$ cat config.mk
export PLATFORM = ihp-sg13g2
export DESIGN_NAME = keypad_code_entry
export DESIGN_NICKNAME = d
export VERILOG_FILES = /design/src/rtl/keypad_code_entry.sv
export SDC_FILE = /design/constraint.sdc
export NUM_CORES = 1
export LEC_CHECK = 0
export BUFFER_PORTS_ARGS = -buffer_cell sg13g2_buf_2
export CORE_MARGIN = 20
export CORE_UTILIZATION = 35
export CTS_CLUSTER_DIAMETER = 40
export DETAILED_ROUTE_END_ITERATION = 12
export GPL_ROUTABILITY_DRIVEN = 0
export HOLD_SLACK_MARGIN = 0.05
export PLACE_DENSITY = 0.5
export SYNTH_ARGS = -nofsm -noshare
export SYNTH_HDL_FRONTEND = slang
export SYNTH_SLANG_ARGS = --single-unit
$ cat constraint.sdc
create_clock -name clk -period 2.5 [get_ports clk]
set_input_delay 0.5 -clock clk [delete_from_list [all_inputs] [get_ports clk]]
set_output_delay 0.5 -clock clk [all_outputs]
set_load 0.02 [all_outputs]
$ cat src/rtl/keypad_code_entry.sv
// Keypad code entry: collects NUM_DIGITS decimal digits into a 16-bit binary code
// and presents it to the parking controller until acknowledged.
// Optional inter-digit timeout is enabled by defining KEYPAD_TIMEOUT_EN.
module keypad_code_entry #(
  parameter int NUM_DIGITS     = 4,
  parameter int TIMEOUT_CYCLES = 1000
) (
  input  logic        clk,
  input  logic        rst,
  input  logic        key_valid,
  input  logic [3:0]  key_digit,
  input  logic        key_clear,
  input  logic        code_ack,
  output logic [15:0] code,
  output logic        code_valid,
  output logic        busy,
  output logic [2:0]  digit_count,
  output logic        key_error
);

  generate
    if (NUM_DIGITS < 1 || NUM_DIGITS > 4) begin : g_bad_num_digits
      $error("keypad_code_entry: NUM_DIGITS must be 1..4");
    end
    if (TIMEOUT_CYCLES < 1 || TIMEOUT_CYCLES > 65535) begin : g_bad_timeout
      $error("keypad_code_entry: TIMEOUT_CYCLES must be 1..65535");
    end
  endgenerate

  typedef enum logic [1:0] {
    IDLE    = 2'd0,
    COLLECT = 2'd1,
    PRESENT = 2'd2
  } state_t;

  localparam logic [2:0] LAST_COUNT = 3'(NUM_DIGITS);

  state_t      state_q;
  logic [15:0] acc_q;
  logic [15:0] code_q;
  logic        code_valid_q;
  logic        busy_q;
  logic [2:0]  digit_count_q;
  logic        key_error_q;

  logic        digit_ok;
  logic [15:0] acc_d;
  logic [2:0]  count_d;
  logic        last_digit;

  assign digit_ok   = (key_digit <= 4'd9);
  assign acc_d      = 16'(acc_q * 16'd10) + {12'd0, key_digit};
  assign count_d    = digit_count_q + 3'd1;
  assign last_digit = (count_d == LAST_COUNT);

`ifdef KEYPAD_TIMEOUT_EN
  localparam logic [15:0] TMO_LAST = 16'(TIMEOUT_CYCLES - 1);
  logic [15:0] tmo_q;
`endif

  always_ff @(posedge clk or negedge rst) begin
    if (!rst) begin
      state_q       <= IDLE;
      acc_q         <= '0;
      code_q        <= '0;
      code_valid_q  <= 1'b0;
      busy_q        <= 1'b0;
      digit_count_q <= '0;
      key_error_q   <= 1'b0;
`ifdef KEYPAD_TIMEOUT_EN
      tmo_q         <= '0;
`endif
    end else begin
      key_error_q <= 1'b0;
      // Clear wins over anything else arriving in the same cycle, including ack.
      if (key_clear) begin
        state_q       <= IDLE;
        acc_q         <= '0;
        code_valid_q  <= 1'b0;
        busy_q        <= 1'b0;
        digit_count_q <= '0;
`ifdef KEYPAD_TIMEOUT_EN
        tmo_q         <= '0;
`endif
      end else begin
        case (state_q)
          IDLE: begin
            if (key_valid) begin
              if (digit_ok) begin
                acc_q         <= {12'd0, key_digit};
                digit_count_q <= 3'd1;
                busy_q        <= 1'b1;
`ifdef KEYPAD_TIMEOUT_EN
                tmo_q         <= '0;
`endif
                if (NUM_DIGITS == 1) begin
                  state_q      <= PRESENT;
                  code_q       <= {12'd0, key_digit};
                  code_valid_q <= 1'b1;
                end else begin
                  state_q <= COLLECT;
                end
              end else begin
                key_error_q   <= 1'b1;
                acc_q         <= '0;
                digit_count_q <= '0;
              end
            end
          end

          COLLECT: begin
            if (key_valid) begin
              if (digit_ok) begin
                acc_q         <= acc_d;
                digit_count_q <= count_d;
`ifdef KEYPAD_TIMEOUT_EN
                tmo_q         <= '0;
`endif
                if (last_digit) begin
                  state_q      <= PRESENT;
                  code_q       <= acc_d;
                  code_valid_q <= 1'b1;
                end
              end else begin
                key_error_q   <= 1'b1;
                state_q       <= IDLE;
                busy_q        <= 1'b0;
                acc_q         <= '0;
                digit_count_q <= '0;
              end
            end
`ifdef KEYPAD_TIMEOUT_EN
            else if (tmo_q == TMO_LAST) begin
              key_error_q   <= 1'b1;
              state_q       <= IDLE;
              busy_q        <= 1'b0;
              acc_q         <= '0;
              digit_count_q <= '0;
              tmo_q         <= '0;
            end else begin
              tmo_q <= tmo_q + 16'd1;
            end
`endif
          end

          PRESENT: begin
            // Held digits are frozen here; only an ack releases the code.
            if (code_ack) begin
              state_q       <= IDLE;
              code_valid_q  <= 1'b0;
              busy_q        <= 1'b0;
              acc_q         <= '0;
              digit_count_q <= '0;
            end
          end

          default: begin
            state_q       <= IDLE;
            code_valid_q  <= 1'b0;
            busy_q        <= 1'b0;
            acc_q         <= '0;
            digit_count_q <= '0;
          end
        endcase
      end
    end
  end

  assign code        = code_q;
  assign code_valid  = code_valid_q;
  assign busy        = busy_q;
  assign digit_count = digit_count_q;
  assign key_error   = key_error_q;

endmodule

$ cat ihp-sg13g2_excerpts/config.mk
# Some lines of ihp-sg13g2/config.mk
# A value set with ?= is a default, which the design's own settings replace.
export DONT_USE_CELLS += \
sg13g2_lgcp_1 \
sg13g2_sighold \
sg13g2_slgcp_1 \
sg13g2_dfrbp_2
export IO_PLACER_V ?= Metal2
export IO_PLACER_H ?= Metal3
export MIN_ROUTING_LAYER    ?= Metal2
export MAX_ROUTING_LAYER    ?= Metal5
$ cat ihp-sg13g2_excerpts/tech.lef
# Some lines of ihp-sg13g2/lef/sg13g2_tech.lef
LAYER Metal1
  TYPE ROUTING ;
  DIRECTION HORIZONTAL ;
  PITCH 0.42 ;
  WIDTH 0.16 ;
END Metal1
LAYER Metal2
  TYPE ROUTING ;
  DIRECTION VERTICAL ;
  PITCH 0.48 ;
  WIDTH 0.20 ;
END Metal2
LAYER Metal3
  TYPE ROUTING ;
  DIRECTION HORIZONTAL ;
  PITCH 0.42 ;
  WIDTH 0.20 ;
END Metal3
LAYER Metal4
  TYPE ROUTING ;
  DIRECTION VERTICAL ;
  PITCH 0.48 ;
  WIDTH 0.20 ;
END Metal4
LAYER Metal5
  TYPE ROUTING ;
  DIRECTION HORIZONTAL ;
  PITCH 0.42 ;
  WIDTH 0.20 ;
END Metal5
# Some lines of ihp-sg13g2/lef/sg13g2_stdcell.lef
SITE CoreSite
  CLASS CORE ;
  SIZE 0.48 BY 3.78 ;
END CoreSite
$ cat ihp-sg13g2_excerpts/setRC.tcl
# Some lines of ihp-sg13g2/setRC.tcl
# Resistance in kohm and capacitance in pF, per um of wire. Final timing uses extracted values instead.
set_layer_rc -layer Metal2 -resistance 2.53519E-03 -capacitance 1.69121E-04
set_layer_rc -layer Metal3 -resistance 1.54329E-03 -capacitance 1.82832E-04
set_layer_rc -layer Metal4 -resistance 6.31424E-04 -capacitance 1.66454E-04
set_layer_rc -layer Metal5 -resistance 6.84051E-04 -capacitance 8.57431E-05
set_wire_rc -signal -resistance 2.07259E-03 -capacitance 1.73072E-04
set_wire_rc -clock -resistance 2.48603E-03 -capacitance 1.44812E-04
$ cat ihp-sg13g2_excerpts/cells.lib
/* Excerpt of the cell library that the flow read, with its values unchanged. Cells: for some kinds
   of gate, the type with the most total area after synthesis of the first run. It also covers part
   of the worst setup path after synthesis of the first run. Some of that path's arcs have their
   delay table, with only the index points near the path's slews and loads. Other cells, attributes
   and tables are omitted. */
/* ihp-sg13g2/lib/sg13g2_stdcell_typ_1p20V_25C.lib */
library (sg13g2_stdcell_typ_1p20V_25C) {
  delay_model : table_lookup;
  capacitive_load_unit (1,pf);
  leakage_power_unit : "1pW";
  time_unit : "1ns";
  voltage_unit : "1V";
  nom_temperature : 25;
  nom_voltage : 1.2;
  operating_conditions (sg13g2_stdcell_typ_1p20V_25C) {
    process : 1;
    temperature : 25;
    voltage : 1.2;
  }
  lu_table_template (TIMING_DELAY_7x7ds1) {
    variable_1 : input_net_transition;
    variable_2 : total_output_net_capacitance;
  }
  cell (sg13g2_a21oi_1) {
    area : 9.072;
    pin (Y) {
      direction : "output";
      function : "!((A1*A2)+B1)";
      max_capacitance : 0.3;
      timing () {
        related_pin : "A2";
        timing_sense : negative_unate;
        timing_type : combinational;
        cell_fall (TIMING_DELAY_7x7ds1) {
          index_1 ("0.0966, 0.174");
          index_2 ("0.001, 0.0234");
          values ( \
            "0.0725252, 0.175583", \
            "0.0914559, 0.207923" \
          );
        }
      }
    }
    pin (A1) {
      direction : "input";
      capacitance : 0.00301392;
    }
    pin (A2) {
      direction : "input";
      capacitance : 0.00304949;
    }
    pin (B1) {
      direction : "input";
      capacitance : 0.00287829;
    }
  }
  cell (sg13g2_buf_1) {
    area : 7.2576;
    cell_leakage_power : 110.317;
    pin (X) {
      direction : "output";
      function : "A";
      max_capacitance : 0.3;
      timing () {
        related_pin : "A";
        timing_sense : positive_unate;
        timing_type : combinational;
        cell_rise (TIMING_DELAY_7x7ds1) {
          index_1 ("0.0186, 0.0966, 0.174");
          index_2 ("0.001, 0.0234, 0.039");
          values ( \
            "0.0497009, 0.115315, 0.158891", \
            "0.0829743, 0.149228, 0.192875", \
            "0.103788, 0.170779, 0.214343" \
          );
        }
      }
    }
    pin (A) {
      direction : "input";
      capacitance : 0.00226339;
    }
  }
  cell (sg13g2_dfrbpq_1) {
    area : 48.9888;
    cell_leakage_power : 510.516;
    pin (Q) {
      direction : "output";
      function : "IQ";
      max_capacitance : 0.3;
    }
    pin (CLK) {
      direction : "input";
      capacitance : 0.00276968;
    }
    pin (D) {
      direction : "input";
      capacitance : 0.00141962;
    }
    pin (RESET_B) {
      direction : "input";
      capacitance : 0.00508666;
    }
    ff (IQ,IQN) {
      clear : "RESET_B'";
      clocked_on : "CLK";
      next_state : "D";
    }
  }
  cell (sg13g2_nand2_1) {
    area : 7.2576;
    cell_leakage_power : 81.2456;
    pin (Y) {
      direction : "output";
      function : "!(A*B)";
      max_capacitance : 0.3;
    }
    pin (A) {
      direction : "input";
      capacitance : 0.00288593;
    }
    pin (B) {
      direction : "input";
      capacitance : 0.00297812;
    }
  }
  cell (sg13g2_nand2b_1) {
    area : 9.072;
    pin (Y) {
      direction : "output";
      function : "!(!A_N*B)";
      max_capacitance : 0.3;
      timing () {
        related_pin : "A_N";
        timing_sense : positive_unate;
        timing_type : combinational;
        cell_fall (TIMING_DELAY_7x7ds1) {
          index_1 ("0.0186, 0.0966, 0.174");
          index_2 ("0.001, 0.0234");
          values ( \
            "0.0626503, 0.158686", \
            "0.0948581, 0.191487", \
            "0.11484, 0.211766" \
          );
        }
      }
    }
    pin (A_N) {
      direction : "input";
      capacitance : 0.00224218;
    }
    pin (B) {
      direction : "input";
      capacitance : 0.00302537;
    }
  }
  cell (sg13g2_nor2_1) {
    area : 7.2576;
    pin (Y) {
      direction : "output";
      function : "!(A+B)";
      max_capacitance : 0.3;
      timing () {
        related_pin : "B";
        timing_sense : negative_unate;
        timing_type : combinational;
        cell_rise (TIMING_DELAY_7x7ds1) {
          index_1 ("0.0966, 0.174");
          index_2 ("0.001, 0.0234");
          values ( \
            "0.0583183, 0.203188", \
            "0.0706742, 0.236449" \
          );
        }
      }
    }
    pin (A) {
      direction : "input";
      capacitance : 0.00304068;
    }
    pin (B) {
      direction : "input";
      capacitance : 0.00291906;
    }
  }
  cell (sg13g2_o21ai_1) {
    area : 9.072;
    cell_leakage_power : 126.64;
    pin (Y) {
      direction : "output";
      function : "!((A1+A2)*B1)";
      max_capacitance : 0.3;
    }
    pin (A1) {
      direction : "input";
      capacitance : 0.00337155;
    }
    pin (A2) {
      direction : "input";
      capacitance : 0.0033406;
    }
    pin (B1) {
      direction : "input";
      capacitance : 0.00320963;
    }
  }
  cell (sg13g2_or4_1) {
    area : 14.5152;
    pin (X) {
      direction : "output";
      function : "(A+B+C+D)";
      max_capacitance : 0.3;
      timing () {
        related_pin : "D";
        timing_sense : positive_unate;
        timing_type : combinational;
        cell_fall (TIMING_DELAY_7x7ds1) {
          index_1 ("0.0186, 0.0966");
          index_2 ("0.001, 0.0234");
          values ( \
            "0.140717, 0.227439", \
            "0.166576, 0.253652" \
          );
        }
      }
    }
    pin (A) {
      direction : "input";
      capacitance : 0.00258785;
    }
    pin (B) {
      direction : "input";
      capacitance : 0.00249715;
    }
    pin (C) {
      direction : "input";
      capacitance : 0.00246439;
    }
    pin (D) {
      direction : "input";
      capacitance : 0.00238229;
    }
  }
  cell (sg13g2_xnor2_1) {
    area : 14.5152;
    cell_leakage_power : 194.767;
    pin (Y) {
      direction : "output";
      function : "!(A^B)";
      max_capacitance : 0.3;
    }
    pin (A) {
      direction : "input";
      capacitance : 0.00562179;
    }
    pin (B) {
      direction : "input";
      capacitance : 0.00508831;
    }
  }
}
After elaboration in Yosys (flattened, before gate mapping) --
Index checks and enable logic that the tools add are counted.
Storage, ports and cells: bits of input ports 9, word-level logic and storage cells 69, register bits after elaboration 40, output and inout bits 22
Operators by class: reduce and logical (&&, ||, !) cells 7, multiply operators 1, eq/ne operators 12, magnitude comparators 1, bitwise logic cells 1, add/sub/neg operators 2, mux-type cells 38
Operators with widths (count):
- 16-bit two-way mux | 5
- 16-bit one-hot mux with 3 select lines | 1
- 3-bit != test (second input constant) | 7
- 5-bit AND reduction | 4
- 16-bit by 4-bit adder with 16-bit output | 1
- 16-bit by 3-bit multiplier with 15-bit output (second input constant) | 1
- 1-bit two-way mux | 15
- 3-bit two-way mux | 5
- 2-bit two-way mux | 7
- 3-bit one-hot mux with 3 select lines | 1
- 1-bit one-hot mux with 3 select lines | 2
- 2-bit one-hot mux with 3 select lines | 1
- 4-bit <= comparator (second input constant) | 1
- 4-bit two-way mux | 1
- 4-bit != test (second input constant) | 1
- 3-bit by 1-bit adder with 3-bit output (second input constant) | 1
- 3-bit == test (second input constant) | 1
- 3-bit AND reduction | 1
- 2-bit by 1-bit == test with 1-bit output (second input constant) | 1
- 2-bit == test (second input constant) | 1
- 2-bit zero test | 1
- 2-bit != test (second input constant) | 1
- 2-bit OR reduction | 1
- 1-bit NOT | 1

Logic depth before layout (Yosys ltp) --
Gate-level depths: netlist of the first run.
depth after elaboration 7, depth in mapped cells 12, mapped depth without buffers 9

Worst setup path after synthesis of the first run --
No wires, ideal clock.
kind input port to flip-flop, start input key_digit[2], end register code_q[15] (netlist: code[15]), setup time 0.122 ns, arrival time 1.845 ns, buffers on the path 2, stages on the path 11, required time 2.378 ns, slack 0.533 ns, cell sequence buf_1 > a21oi_1 > nand2b_1 > nand3_1 > buf_1 > nand4_1 > nor2_1 > nand4_1 > or3_1 > or4_1 > nand4_1
On the way: cells in the longest elaborated chain, start to end 2, elaborated cells between the ends (all ways) 3, classes of those cells add/sub (1); order compare (1); reduce/logical (1)
RTL lines:
- start: declaration | RTL line 11 | input logic [3:0] key_digit,
- parallel branches: the longest is 2 deep, another holds 16-bit by 4-bit adder with 16-bit output
- end signal: assignment | RTL line 98 | code_q <= {12'd0, key_digit};
- end: declaration | RTL line 40 | logic [15:0] code_q;
Several ways; the timed one is not identified. A chain may end at the register's enable or synchronous reset.

Final worst setup path of the first run --
start register acc_q[3], end register code_q[15] (netlist: code[15])
On the way: cells in the longest elaborated chain, start to end 2
RTL lines:
- start: declaration | RTL line 39 | logic [15:0] acc_q;
- start signal: assignment | RTL line 90 | acc_q <= {12'd0, key_digit};
- 16-bit by 3-bit multiplier with 15-bit output | RTL line 52 | assign acc_d = 16'(acc_q * 16'd10) + {12'd0, key_digit};
- 16-bit by 4-bit adder with 16-bit output | RTL line 52
Every way passes these cells.

Cells and area after synthesis of the first run, for the excerpt's cell types --
Instances and area:
- dfrbpq_1 | count 39, total area 1910.6 um2
- o21ai_1 | count 61, total area 553.4 um2
- nand2_1 | count 58, total area 420.9 um2
- xnor2_1 | count 22, total area 319.3 um2
- buf_1 | count 32, total area 232.2 um2
- nor2_1 | count 29, total area 210.5 um2
- a21oi_1 | count 21, total area 190.5 um2
- nand2b_1 | count 14, total area 127.0 um2
- or4_1 | count 1, total area 14.5 um2
- other types (23) | count 131, total area 1472.9 um2
- total | count 408, total area 5451.9 um2

Worst setup path after synthesis of the first run, arc by arc --
No wires, ideal clock.
Start of the path: kind input port to flip-flop, arrival at the input port 0.5000 ns
Arc by arc:
- buf_1 | timing arc A -> X, transitions rise -> rise, slew at the input 0.0000 ns, load 0.0273 pF, cell delay 0.1180 ns, output arrival 0.6180 ns
- a21oi_1 | timing arc A2 -> Y, transitions rise -> fall, slew at the input 0.1191 ns, load 0.0022 pF, cell delay 0.0838 ns, output arrival 0.7018 ns
- nand2b_1 | timing arc A_N -> Y, transitions fall -> fall, slew at the input 0.0453 ns, load 0.0029 pF, cell delay 0.0818 ns, output arrival 0.7837 ns
- nand3_1 | timing arc B -> Y, transitions fall -> rise, slew at the input 0.0360 ns, load 0.0023 pF, cell delay 0.0396 ns, output arrival 0.8232 ns
- buf_1 | timing arc A -> X, transitions rise -> rise, slew at the input 0.0337 ns, load 0.0233 pF, cell delay 0.1216 ns, output arrival 0.9448 ns
- nand4_1 | timing arc A -> Y, transitions rise -> fall, slew at the input 0.1033 ns, load 0.0079 pF, cell delay 0.1428 ns, output arrival 1.0876 ns
- nor2_1 | timing arc B -> Y, transitions fall -> rise, slew at the input 0.1391 ns, load 0.0144 pF, cell delay 0.1588 ns, output arrival 1.2464 ns
- nand4_1 | timing arc B -> Y, transitions rise -> fall, slew at the input 0.1497 ns, load 0.0130 pF, cell delay 0.2131 ns, output arrival 1.4596 ns
- or3_1 | timing arc C -> X, transitions fall -> fall, slew at the input 0.1896 ns, load 0.0054 pF, cell delay 0.1831 ns, output arrival 1.6426 ns
- or4_1 | timing arc D -> X, transitions fall -> fall, slew at the input 0.0447 ns, load 0.0029 pF, cell delay 0.1566 ns, output arrival 1.7993 ns
- nand4_1 | timing arc D -> Y, transitions fall -> rise, slew at the input 0.0418 ns, load 0.0014 pF, cell delay 0.0454 ns, output arrival 1.8447 ns
At the end point: arrival time 1.8447 ns, required time 2.3782 ns, slack 0.5335 ns

==> summary.md, run 1 <==
| Metric | Value |
|---|---|
| Initial antenna violation count | `0` |
| Initial DRC Count | `122` |
| Largest net degree at the start of global routing | `9` |
| Hold crit path type | `reg2reg` |
| Final antenna-violating net count | `0` |
| IO buf count | `30` |
| Die Span Y | `165 um` |
| Routed vias | `2830` |
| VDD IR max | `2180 uV` |
| Power Density | `225 nW/um^2` |
| CTS Root Cell | `buf_4` |
| Final Max Tran Viols | `0` |
| XOR/XNOR Fraction of Synth Area | `0.101` |
| Data arrival, critical path | `2.26 ns` |
| DR pass1 iterations | `4` |
| Core ar. | `15000 um^2` |
| Max frequency | `463 MHz` |
| Largest family of logic cells by synthesized area | `simple AND/OR/NAND/NOR gates` |
| Final Cycle Share | `0.864` |
| Chip width | `165 um` |
| Fin Setup TNS | `0 ns` |
| Area growth syn-to-layout | `7.09%` |
| CTS Sinks | `39` |
| Critical Path Fanout Max | `8` |
| Synthesized instance count | `408` |
| Std-Cell Rows | `32` |
| Ys Warns | `1` |
| Vias/cell | `6.27` |
| Compound-Gate Fraction of Synth Area | `0.184` |
| Final worst setup slack | `0.339 ns` |
| Vias in the first global route | `2890` |
| Number of antenna diodes | `0` |
| CP Class | `reg2reg` |
| Fin nets | `461` |
| Slew headroom | `0.884` |
| Routed WL per cell | `23.6 um` |
| Placed instance count | `441` |
| Pleak | `590 nW` |
| Residual DRC | `0` |
| Post-synth net total | `417` |
| Outcome | `complete, no violations` |
| Non-Filler Instances | `451` |
| Synth area leader | `dfrbpq_1` |
| Die area | `27200 um^2` |
| Clk buf depth | `2` |
| Worst EP required | `2.60 ns` |
| CTS tree | `done` |
| Synth top area cells | `dfrbpq_1 35%, o21ai_1 10%, nand2_1 7.7%, xnor2_1 5.9%, buf_1 4.3%` |
| Synth top area share | `0.350` |
| CP Capture Type | `flop` |
| Post-CTS setup buffers | `0` |
| CTS Buf Count | `9` |
| Ys flop type | `dfrbpq_1` |
| Crit start category | `flop` |
| IO Pins | `31` |
| Dpl hpwl | `8460 um` |
| FF+latch count, synth | `39` |
| Syn avg cell area | `13.4 um^2` |
| Initial Util | `0.363` |
| Netlist Area Pre-Place | `5450 um^2` |
| Final Skew | `0.00533 ns` |
| Setup Viol. Count Final | `0` |
| Final Critical Period | `2.16 ns` |
| Post_cts resized | `0` |
| Post-synthesis mux area share | `0.0233` |
| Fill cell count | `998` |
| Global-route wire length before repair | `17600 um` |
| Pre-CTS WS | `0.340 ns` |
| Hold Fails Final Rpt | `0` |
| Worst-skew pair later-pin latency | `0.23 ns` |
| Routed Wire Length | `10600 um` |
| Tightest Pin Transition | `0.290 ns` |
| Unrepaired setup endpoints after global routing | `false` |
| CTS H-tree depth | `3` |
| WHS | `0.283 ns` |
| Ratio of cells with drive above 1 in the final layout | `0.0998` |
| Global-route usage over all layers | `0.0565` |
| Cts hold-fix bufs | `0` |
| Well Taps | `0` |
| Max-fanout violation count | `0` |
| Simple-gate portion of the synthesized area | `0.267` |
| Congestion Overflow GR | `0` |
| Seq/Total Area, Yosys | `0.350` |
| Max cap viols | `0` |
| Clk slew on worst S/H paths | `0.04 ns` |
| Cell variety after synth | `32` |
cell families after synthesis:
| logic type | count (synthesis) |
|---|---|
| AO/OA/AOI/OAI | 103 |
| XOR/XNOR | 38 |
| buffers and inverters | 52 |
| flip-flops | 39 |
| multiplexers | 7 |
| AND/OR/NAND/NOR | 169 |
cells in the final DEF, fill, tap and decap left out, types with 6 or more instances in the layout:
master,netlist,routed
o21ai_1,61,61
nand2_1,58,58
buf_1,32,40
dfrbpq_1,39,39
buf_2,5,33
nor2_1,29,29
xnor2_1,22,22
a21oi_1,21,21
xor2_1,16,16
nand2b_1,14,14
nand3_1,13,13
inv_1,12,13
and2_1,11,11
a22oi_1,10,10
buf_4,1,9
nor3_1,8,8
nor2b_1,7,7
mux2_1,7,7
nand4_1,6,6
report_power, final:
part	switching (W)	internal, W	total (W)
Clock	0.000144	0.000133	0.000278
Combinational	0.0000983	0.0000592	0.000158
Sequential	0.0000135	0.000864	0.000878
cells in the mapped netlist, types with 6 or more instances:
cell / instances
o21ai_1: 61
nand2_1: 58
dfrbpq_1: 39
buf_1: 32
nor2_1: 29
xnor2_1: 22
a21oi_1: 21
xor2_1: 16
nand2b_1: 14
nand3_1: 13
inv_1: 12
and2_1: 11
a22oi_1: 10
nor3_1: 8
mux2_1: 7
nor2b_1: 7
nand4_1: 6
critical path: stages (launching register included):
cell	delay, ns
dfrbpq_1	0.26
buf_1	0.19
a21oi_1	0.11
or3_1	0.14
a221oi_1	0.22
nand4_1	0.24
nor2_1	0.21
nand4_1	0.26
or3_1	0.19
o21ai_1	0.10
nand4_1	0.11
final timing paths:
check / from / endpoint / slack, ns / cells after the start
hold / removal: code[5]$_DFFE_PN0P_ / code[5]$_DFFE_PN0P_ / 0.28 / 2
setup / recovery: acc_q[3]$_DFFE_PN0P_ / code[15]$_DFFE_PN0P_ / 0.34 / 10
max in group asynchronous: rst / acc_q[2]$_DFFE_PN0P_ / 1.46 / 3
min in group asynchronous: rst / digit_count[2]$_DFFE_PN0P_ / 0.46 / 1
setup reg to reg: acc_q[3]$_DFFE_PN0P_ / code[15]$_DFFE_PN0P_ / 0.34 / 10
hold reg to reg: code[5]$_DFFE_PN0P_ / code[5]$_DFFE_PN0P_ / 0.28 / 2
sequential cells by signal (all words and copies together) (netlist names):
register and count:
key_error 1, state_q 2, acc_q 15, digit_count 3, code_valid 1, busy 1
code 16
final cells by class:
type | instances | area, um^2 | share of cell area
Clock buffer | 9 | 131 | 0.0224
Multi-Input combinational cell | 317 | 3140 | 0.537
Sequential cell | 39 | 1910 | 0.327
Inverter | 12 | 65.3 | 0.0112
Timing Repair Buffer | 73 | 590 | 0.101
Clock inverter | 1 | 5.44 | 0.000932
metrics by stage:
step | utilization | power, W | cell area [um^2]
floorplan | - | 0.00100 | 5450
global placement | 0.379 | 0.00105 | 5700
detailed placement | 0.379 | 0.00105 | 5700
CTS | 0.388 | 0.00132 | 5840
global route | 0.388 | 0.00137 | 5840
finish | 0.388 | 0.00131 | 5840
per-layer routing:
layer / track usage / wire length [um] / share of wire
Metal2: 0.140 / 5650 / 0.53
Metal3: 0.0915 / 4830 / 0.45
Metal4: 0 / 141 / 0.013
Metal5: 0 / 0 / 0
Note: power is estimated with default switching activity, not from simulation.
==> run 2, diff against run 1 <==
==> constraint.sdc (replaced) <==
create_clock -name clk -period 2.81 [get_ports clk]
set_input_delay 0.562 -clock clk [delete_from_list [all_inputs] [get_ports clk]]
set_output_delay 0.562 -clock clk [all_outputs]
set_load 0.02 [all_outputs]
==> summary.md, run 2 (synthesized netlist as in run 1, its figures left out) <==
| Metric | Value |
|---|---|
| Outcome | `complete, no violations` |
| Final antenna-violating net count | `0` |
| Pleak | `590 nW` |
| Worst EP required | `2.91 ns` |
| Critical Path Fanout Max | `8` |
| Initial antenna violation count | `0` |
| IO buf count | `30` |
| CTS tree | `done` |
| Routed WL per cell | `24.4 um` |
| Max-fanout violation count | `0` |
| WHS | `0.283 ns` |
| Number of antenna diodes | `0` |
| Pre-CTS WS | `0.490 ns` |
| Hold Fails Final Rpt | `0` |
| Global-route usage over all layers | `0.0575` |
| Fin area | `5810 um^2` |
| IO Pins | `31` |
| Std-Cell Rows | `32` |
| CTS Buf Count | `9` |
| CTS Sinks | `39` |
| Highest-count cells in the layout ignoring fill and taps | `61 x o21ai_1, 58 x nand2_1, 39 x dfrbpq_1, 39 x buf_1, 31 x buf_2` |
| Power Density | `201 nW/um^2` |
| DR pass1 iterations | `4` |
| Crit path max-delay cell type | `a221oi_1` |
| Final worst setup slack | `0.638 ns` |
| Post-CTS setup buffers | `0` |
| Hold crit path type | `reg2reg` |
| Fin nets | `458` |
| Routed vias | `2851` |
| Worst-skew pair later-pin latency | `0.23 ns` |
| Setup Viol. Count Final | `0` |
| Max cap viols | `0` |
| Max reg flops | `16` |
| Data arrival, critical path | `2.27 ns` |
| Crit path largest cell delay | `0.31 ns` |
| CP most frequent cell | `xor2_1` |
| Clk slew on worst S/H paths | `0.04 ns` |
| Final Critical Period | `2.17 ns` |
| Die area | `27200 um^2` |
| Final Total Pwr | `0.00117 W` |
| Residual DRC | `0` |
| Dpl hpwl | `8630 um` |
| Chip width | `165 um` |
| Well Taps | `0` |
| WP buf/inv | `0` |
| Final Cycle Share | `0.773` |
| Clk buf depth | `2` |
| Crit start category | `flop` |
| Post_cts resized | `0` |
| Initial DRC Count | `192` |
| Largest net degree at the start of global routing | `9` |
| Initial Util | `0.363` |
| Final Max Tran Viols | `0` |
| VDD IR max | `2560 uV` |
| Vias in the first global route | `2932` |
| Cell family with most CP delay | `XOR/XNOR gates` |
| CTS Root Cell | `buf_4` |
| Global-route wire length before repair | `18000 um` |
| Cts hold-fix bufs | `0` |
| CP Class | `reg2reg` |
| Vias/cell | `6.36` |
| Congestion Overflow GR | `0` |
| Placed Area | `5680 um^2` |
| Tightest Pin Transition | `0.319 ns` |
| Die Span Y | `165 um` |
| Area growth syn-to-layout | `6.62%` |
| Slew headroom | `0.873` |
| Unrepaired setup endpoints after global routing | `false` |
| Final Skew | `0.00404 ns` |
| CP Cell Sequence | `xor2_1 > and2_1 > a21oi_2 > a221oi_1 > xnor2_1 > nand4_1 > nor2_1 > xor2_1 > o21ai_1` |
| CTS H-tree depth | `3` |
| Fin Setup TNS | `0 ns` |
| Max frequency | `460 MHz` |
| Commonest non-fill, non-tap cell in the layout | `o21ai_1` |
| Ratio of cells with drive above 1 in the final layout | `0.0960` |
| Core ar. | `15000 um^2` |
| CP Capture Type | `flop` |
| Routed Wire Length | `10900 um` |
==> run 2: cell type report <==
| type | instances | area, um^2 |
|---|---|---|
| Clock buffer | 9 | 131 |
| Sequential cell | 39 | 1910 |
| Multi-Input combinational cell | 317 | 3140 |
| Clock inverter | 1 | 5.44 |
| Fill cell | 1002 | 9220 |
| Timing Repair Buffer | 70 | 564 |
| Inverter | 12 | 65.3 |
==> run 2: where the power goes <==
group          switching, W  total [W]  internal (W)
clock              0.000130   0.000249      0.000118
sequential        0.0000113   0.000780      0.000769
combinational     0.0000880   0.000140     0.0000520
total              0.000229    0.00117      0.000939
==> run 2: routing by layer <==
layer   global-route usage  up-vias  part of all wire  wire length, um
Metal5                   0        -                 0                0
Metal2               0.142     1295              0.52             5640
Metal1                   -     1490                 -                -
Metal4            0.000847        0             0.030              331
Metal3              0.0926       66              0.45             4970
==> run 2: worst paths after layout <==
path / from / end / slack (ns) / cells after the start
max reg2reg: acc_q[5]$_DFFE_PN0P_ / acc_q[12]$_DFFE_PN0P_ / 0.64 / 9
min reg2reg: code[7]$_DFFE_PN0P_ / code[7]$_DFFE_PN0P_ / 0.28 / 2
max: acc_q[5]$_DFFE_PN0P_ / acc_q[12]$_DFFE_PN0P_ / 0.64 / 9
max in group asynchronous: rst / acc_q[1]$_DFFE_PN0P_ / 1.70 / 3
min in group asynchronous: rst / code_valid$_DFFE_PN0P_ / 0.55 / 1
min: code[7]$_DFFE_PN0P_ / code[7]$_DFFE_PN0P_ / 0.28 / 2
==> run 2: worst reg2reg max path: stages, from the launching register on <==
cell,delay (ns)
dfrbpq_1,0.27
xor2_1,0.26
and2_1,0.17
a21oi_2,0.08
a221oi_1,0.31
xnor2_1,0.26
nand4_1,0.28
nor2_1,0.12
xor2_1,0.21
o21ai_1,0.10
==> run 2: stage by stage <==
step	cells	utilization
3_3_place_gp	438	0.378
2_1_floorplan	408	-
4_1_cts	448	0.387
3_5_place_dp	438	0.378
6_report	448	0.387
5_1_grt	448	0.387
==> run 3, diff against run 2 <==
--- a/config.mk
+++ b/config.mk
@@ -12,7 +12,7 @@
 export DETAILED_ROUTE_END_ITERATION = 12
 export GPL_ROUTABILITY_DRIVEN = 0
 export HOLD_SLACK_MARGIN = 0.05
-export PLACE_DENSITY = 0.5
+export PLACE_DENSITY = 0.52
 export SYNTH_ARGS = -nofsm -noshare
 export SYNTH_HDL_FRONTEND = slang
 export SYNTH_SLANG_ARGS = --single-unit
==> constraint.sdc (replaced) <==
create_clock -name clk -period 1.9 [get_ports clk]
set_input_delay 0.38 -clock clk [delete_from_list [all_inputs] [get_ports clk]]
set_output_delay 0.38 -clock clk [all_outputs]
set_load 0.02 [all_outputs]
==> summary.md, run 3 (synthesized netlist as in run 1, its figures left out) <==
| Metric | Value |
|---|---|
| Vias in the first global route | `2992` |
| Outcome | `complete, no violations` |
| CTS Buf Count | `9` |
| Area growth syn-to-layout | `13.1%` |
| Well Taps | `0` |
| Max-fanout violation count | `0` |
| Final Skew | `0.00268 ns` |
| Tightest Pin Transition | `0.242 ns` |
| Clk slew on worst S/H paths | `0.04 ns` |
| Routed WL per cell | `22.7 um` |
| Critical Path Fanout Max | `8` |
| Congestion Overflow GR | `0` |
| Dpl hpwl | `8570 um` |
| Max frequency | `546 MHz` |
| Vias/cell | `6.13` |
| DR pass1 iterations | `4` |
| Max cap viols | `0` |
| Routed Wire Length | `10900 um` |
| Final worst setup slack | `0.0683 ns` |
| Fin Setup TNS | `0 ns` |
| IO Pins | `31` |
| CTS tree | `done` |
| Global-route wire length before repair | `17700 um` |
| CTS Sinks | `39` |
| Final antenna-violating net count | `0` |
| Fin nets | `493` |
| Initial Util | `0.363` |
| Ratio of cells with drive above 1 in the final layout | `0.139` |
| Std-Cell Rows | `32` |
| Number of antenna diodes | `0` |
| Slew headroom | `0.903` |
| CTS Root Cell | `buf_4` |
| Highest-count cells in the layout ignoring fill and taps | `61 x o21ai_1, 61 x buf_1, 57 x nand2_1` |
| Worst EP required | `2.01 ns` |
| Hold Fails Final Rpt | `0` |
| Placed instance count | `464` |
| Global-route usage over all layers | `0.0562` |
| Initial antenna violation count | `0` |
| Pleak | `570 nW` |
| Residual DRC | `0` |
| Power Density | `284 nW/um^2` |
| Hold crit path type | `reg2reg` |
| Largest net degree at the start of global routing | `9` |
| Die area | `27200 um^2` |
| Clk buf depth | `2` |
| Max reg flops | `16` |
| Pre-CTS WS | `-0.00723 ns` |
| Final Max Tran Viols | `0` |
| Crit start category | `flop` |
| Placed Area | `5900 um^2` |
| WHS | `0.285 ns` |
| CTS H-tree depth | `3` |
| Non-Filler Instances | `483` |
| Core ar. | `15000 um^2` |
| Chip width | `165 um` |
| CP Class | `reg2reg` |
| Data arrival, critical path | `1.94 ns` |
| IO buf count | `30` |
| Final Critical Period | `1.83 ns` |
| Routed vias | `2961` |
| Die Span Y | `165 um` |
| VDD IR max | `3490 uV` |
| CP Capture Type | `flop` |
| Setup Viol. Count Final | `0` |
| Worst-skew pair later-pin latency | `0.22 ns` |
| Initial DRC Count | `143` |
| Final Cycle Share | `0.964` |
| Unrepaired setup endpoints after global routing | `true` |
| Fin area | `6170 um^2` |
-- run 3: metal layers --
metal | wire length [um] | vias up | track usage | share of wire
Metal1 | - | 1567 | - | -
Metal2 | 5800 | 1319 | 0.141 | 0.53
Metal3 | 4700 | 73 | 0.0880 | 0.43
Metal4 | 444 | 2 | 0.00152 | 0.041
Metal5 | 3 | - | 0 | 0.00027
-- run 3: area by class of cell --
cell class,count,area [um^2]
Clock inverter,1,5.44
Multi-Input combinational cell,317,3160
Timing Repair Buffer,105,885
Sequential cell,39,1920
Fill cell,1002,8870
Inverter,12,65.3
Clock buffer,9,131
-- run 3: what timing repair did --
action	CTS	global route
hold buffers	0	0
gates resized for setup	0	18
setup buffers	1	8
pin swaps	1	13
endpoints found under the setup margin	1	9
hold endpoints to repair	0	0
-- run 3: worst paths after layout --
check	endpoint	from	cells past startpoint	slack, ns
worst max-delay path	code[14]$_DFFE_PN0P_	acc_q[8]$_DFFE_PN0P_	12	0.07
worst min-delay path	code[10]$_DFFE_PN0P_	code[10]$_DFFE_PN0P_	2	0.28
worst max register to register	code[14]$_DFFE_PN0P_	acc_q[8]$_DFFE_PN0P_	12	0.07
worst min register to register	code[10]$_DFFE_PN0P_	code[10]$_DFFE_PN0P_	2	0.28
max in group asynchronous	code[1]$_DFFE_PN0P_	rst	2	1.20
min in group asynchronous	state_q[0]$_DFFE_PN0P_	rst	1	0.39
-- run 3: worst max-delay path, cell delays in order, from the launching register on --
cell      delay [ns]
dfrbpq_1        0.29
buf_1           0.19
buf_1           0.14
o21ai_1         0.07
a22oi_1         0.10
nand2b_1        0.14
nand3_1         0.06
o21ai_1         0.06
nor4_1          0.18
buf_1           0.17
nand4_1         0.14
mux2_1          0.14
nand2_1         0.04
-- run 3: per-stage QoR --
| step | power (W) | util |
|---|---|---|
| finish | 0.00175 | 0.410 |
| global route | 0.00182 | 0.410 |
| CTS | 0.00175 | 0.402 |
| detailed placement | 0.00139 | 0.392 |
| global placement | 0.00139 | 0.392 |
| floorplan | 0.00132 | - |
-- run 3: where the power goes --
| group | total [W] | internal [W] | switching, W |
|---|---|---|---|
| Combinational | 0.000232 | 0.0000964 | 0.000136 |
| Clock | 0.000360 | 0.000175 | 0.000184 |
| Sequential | 0.00116 | 0.00114 | 0.0000178 |
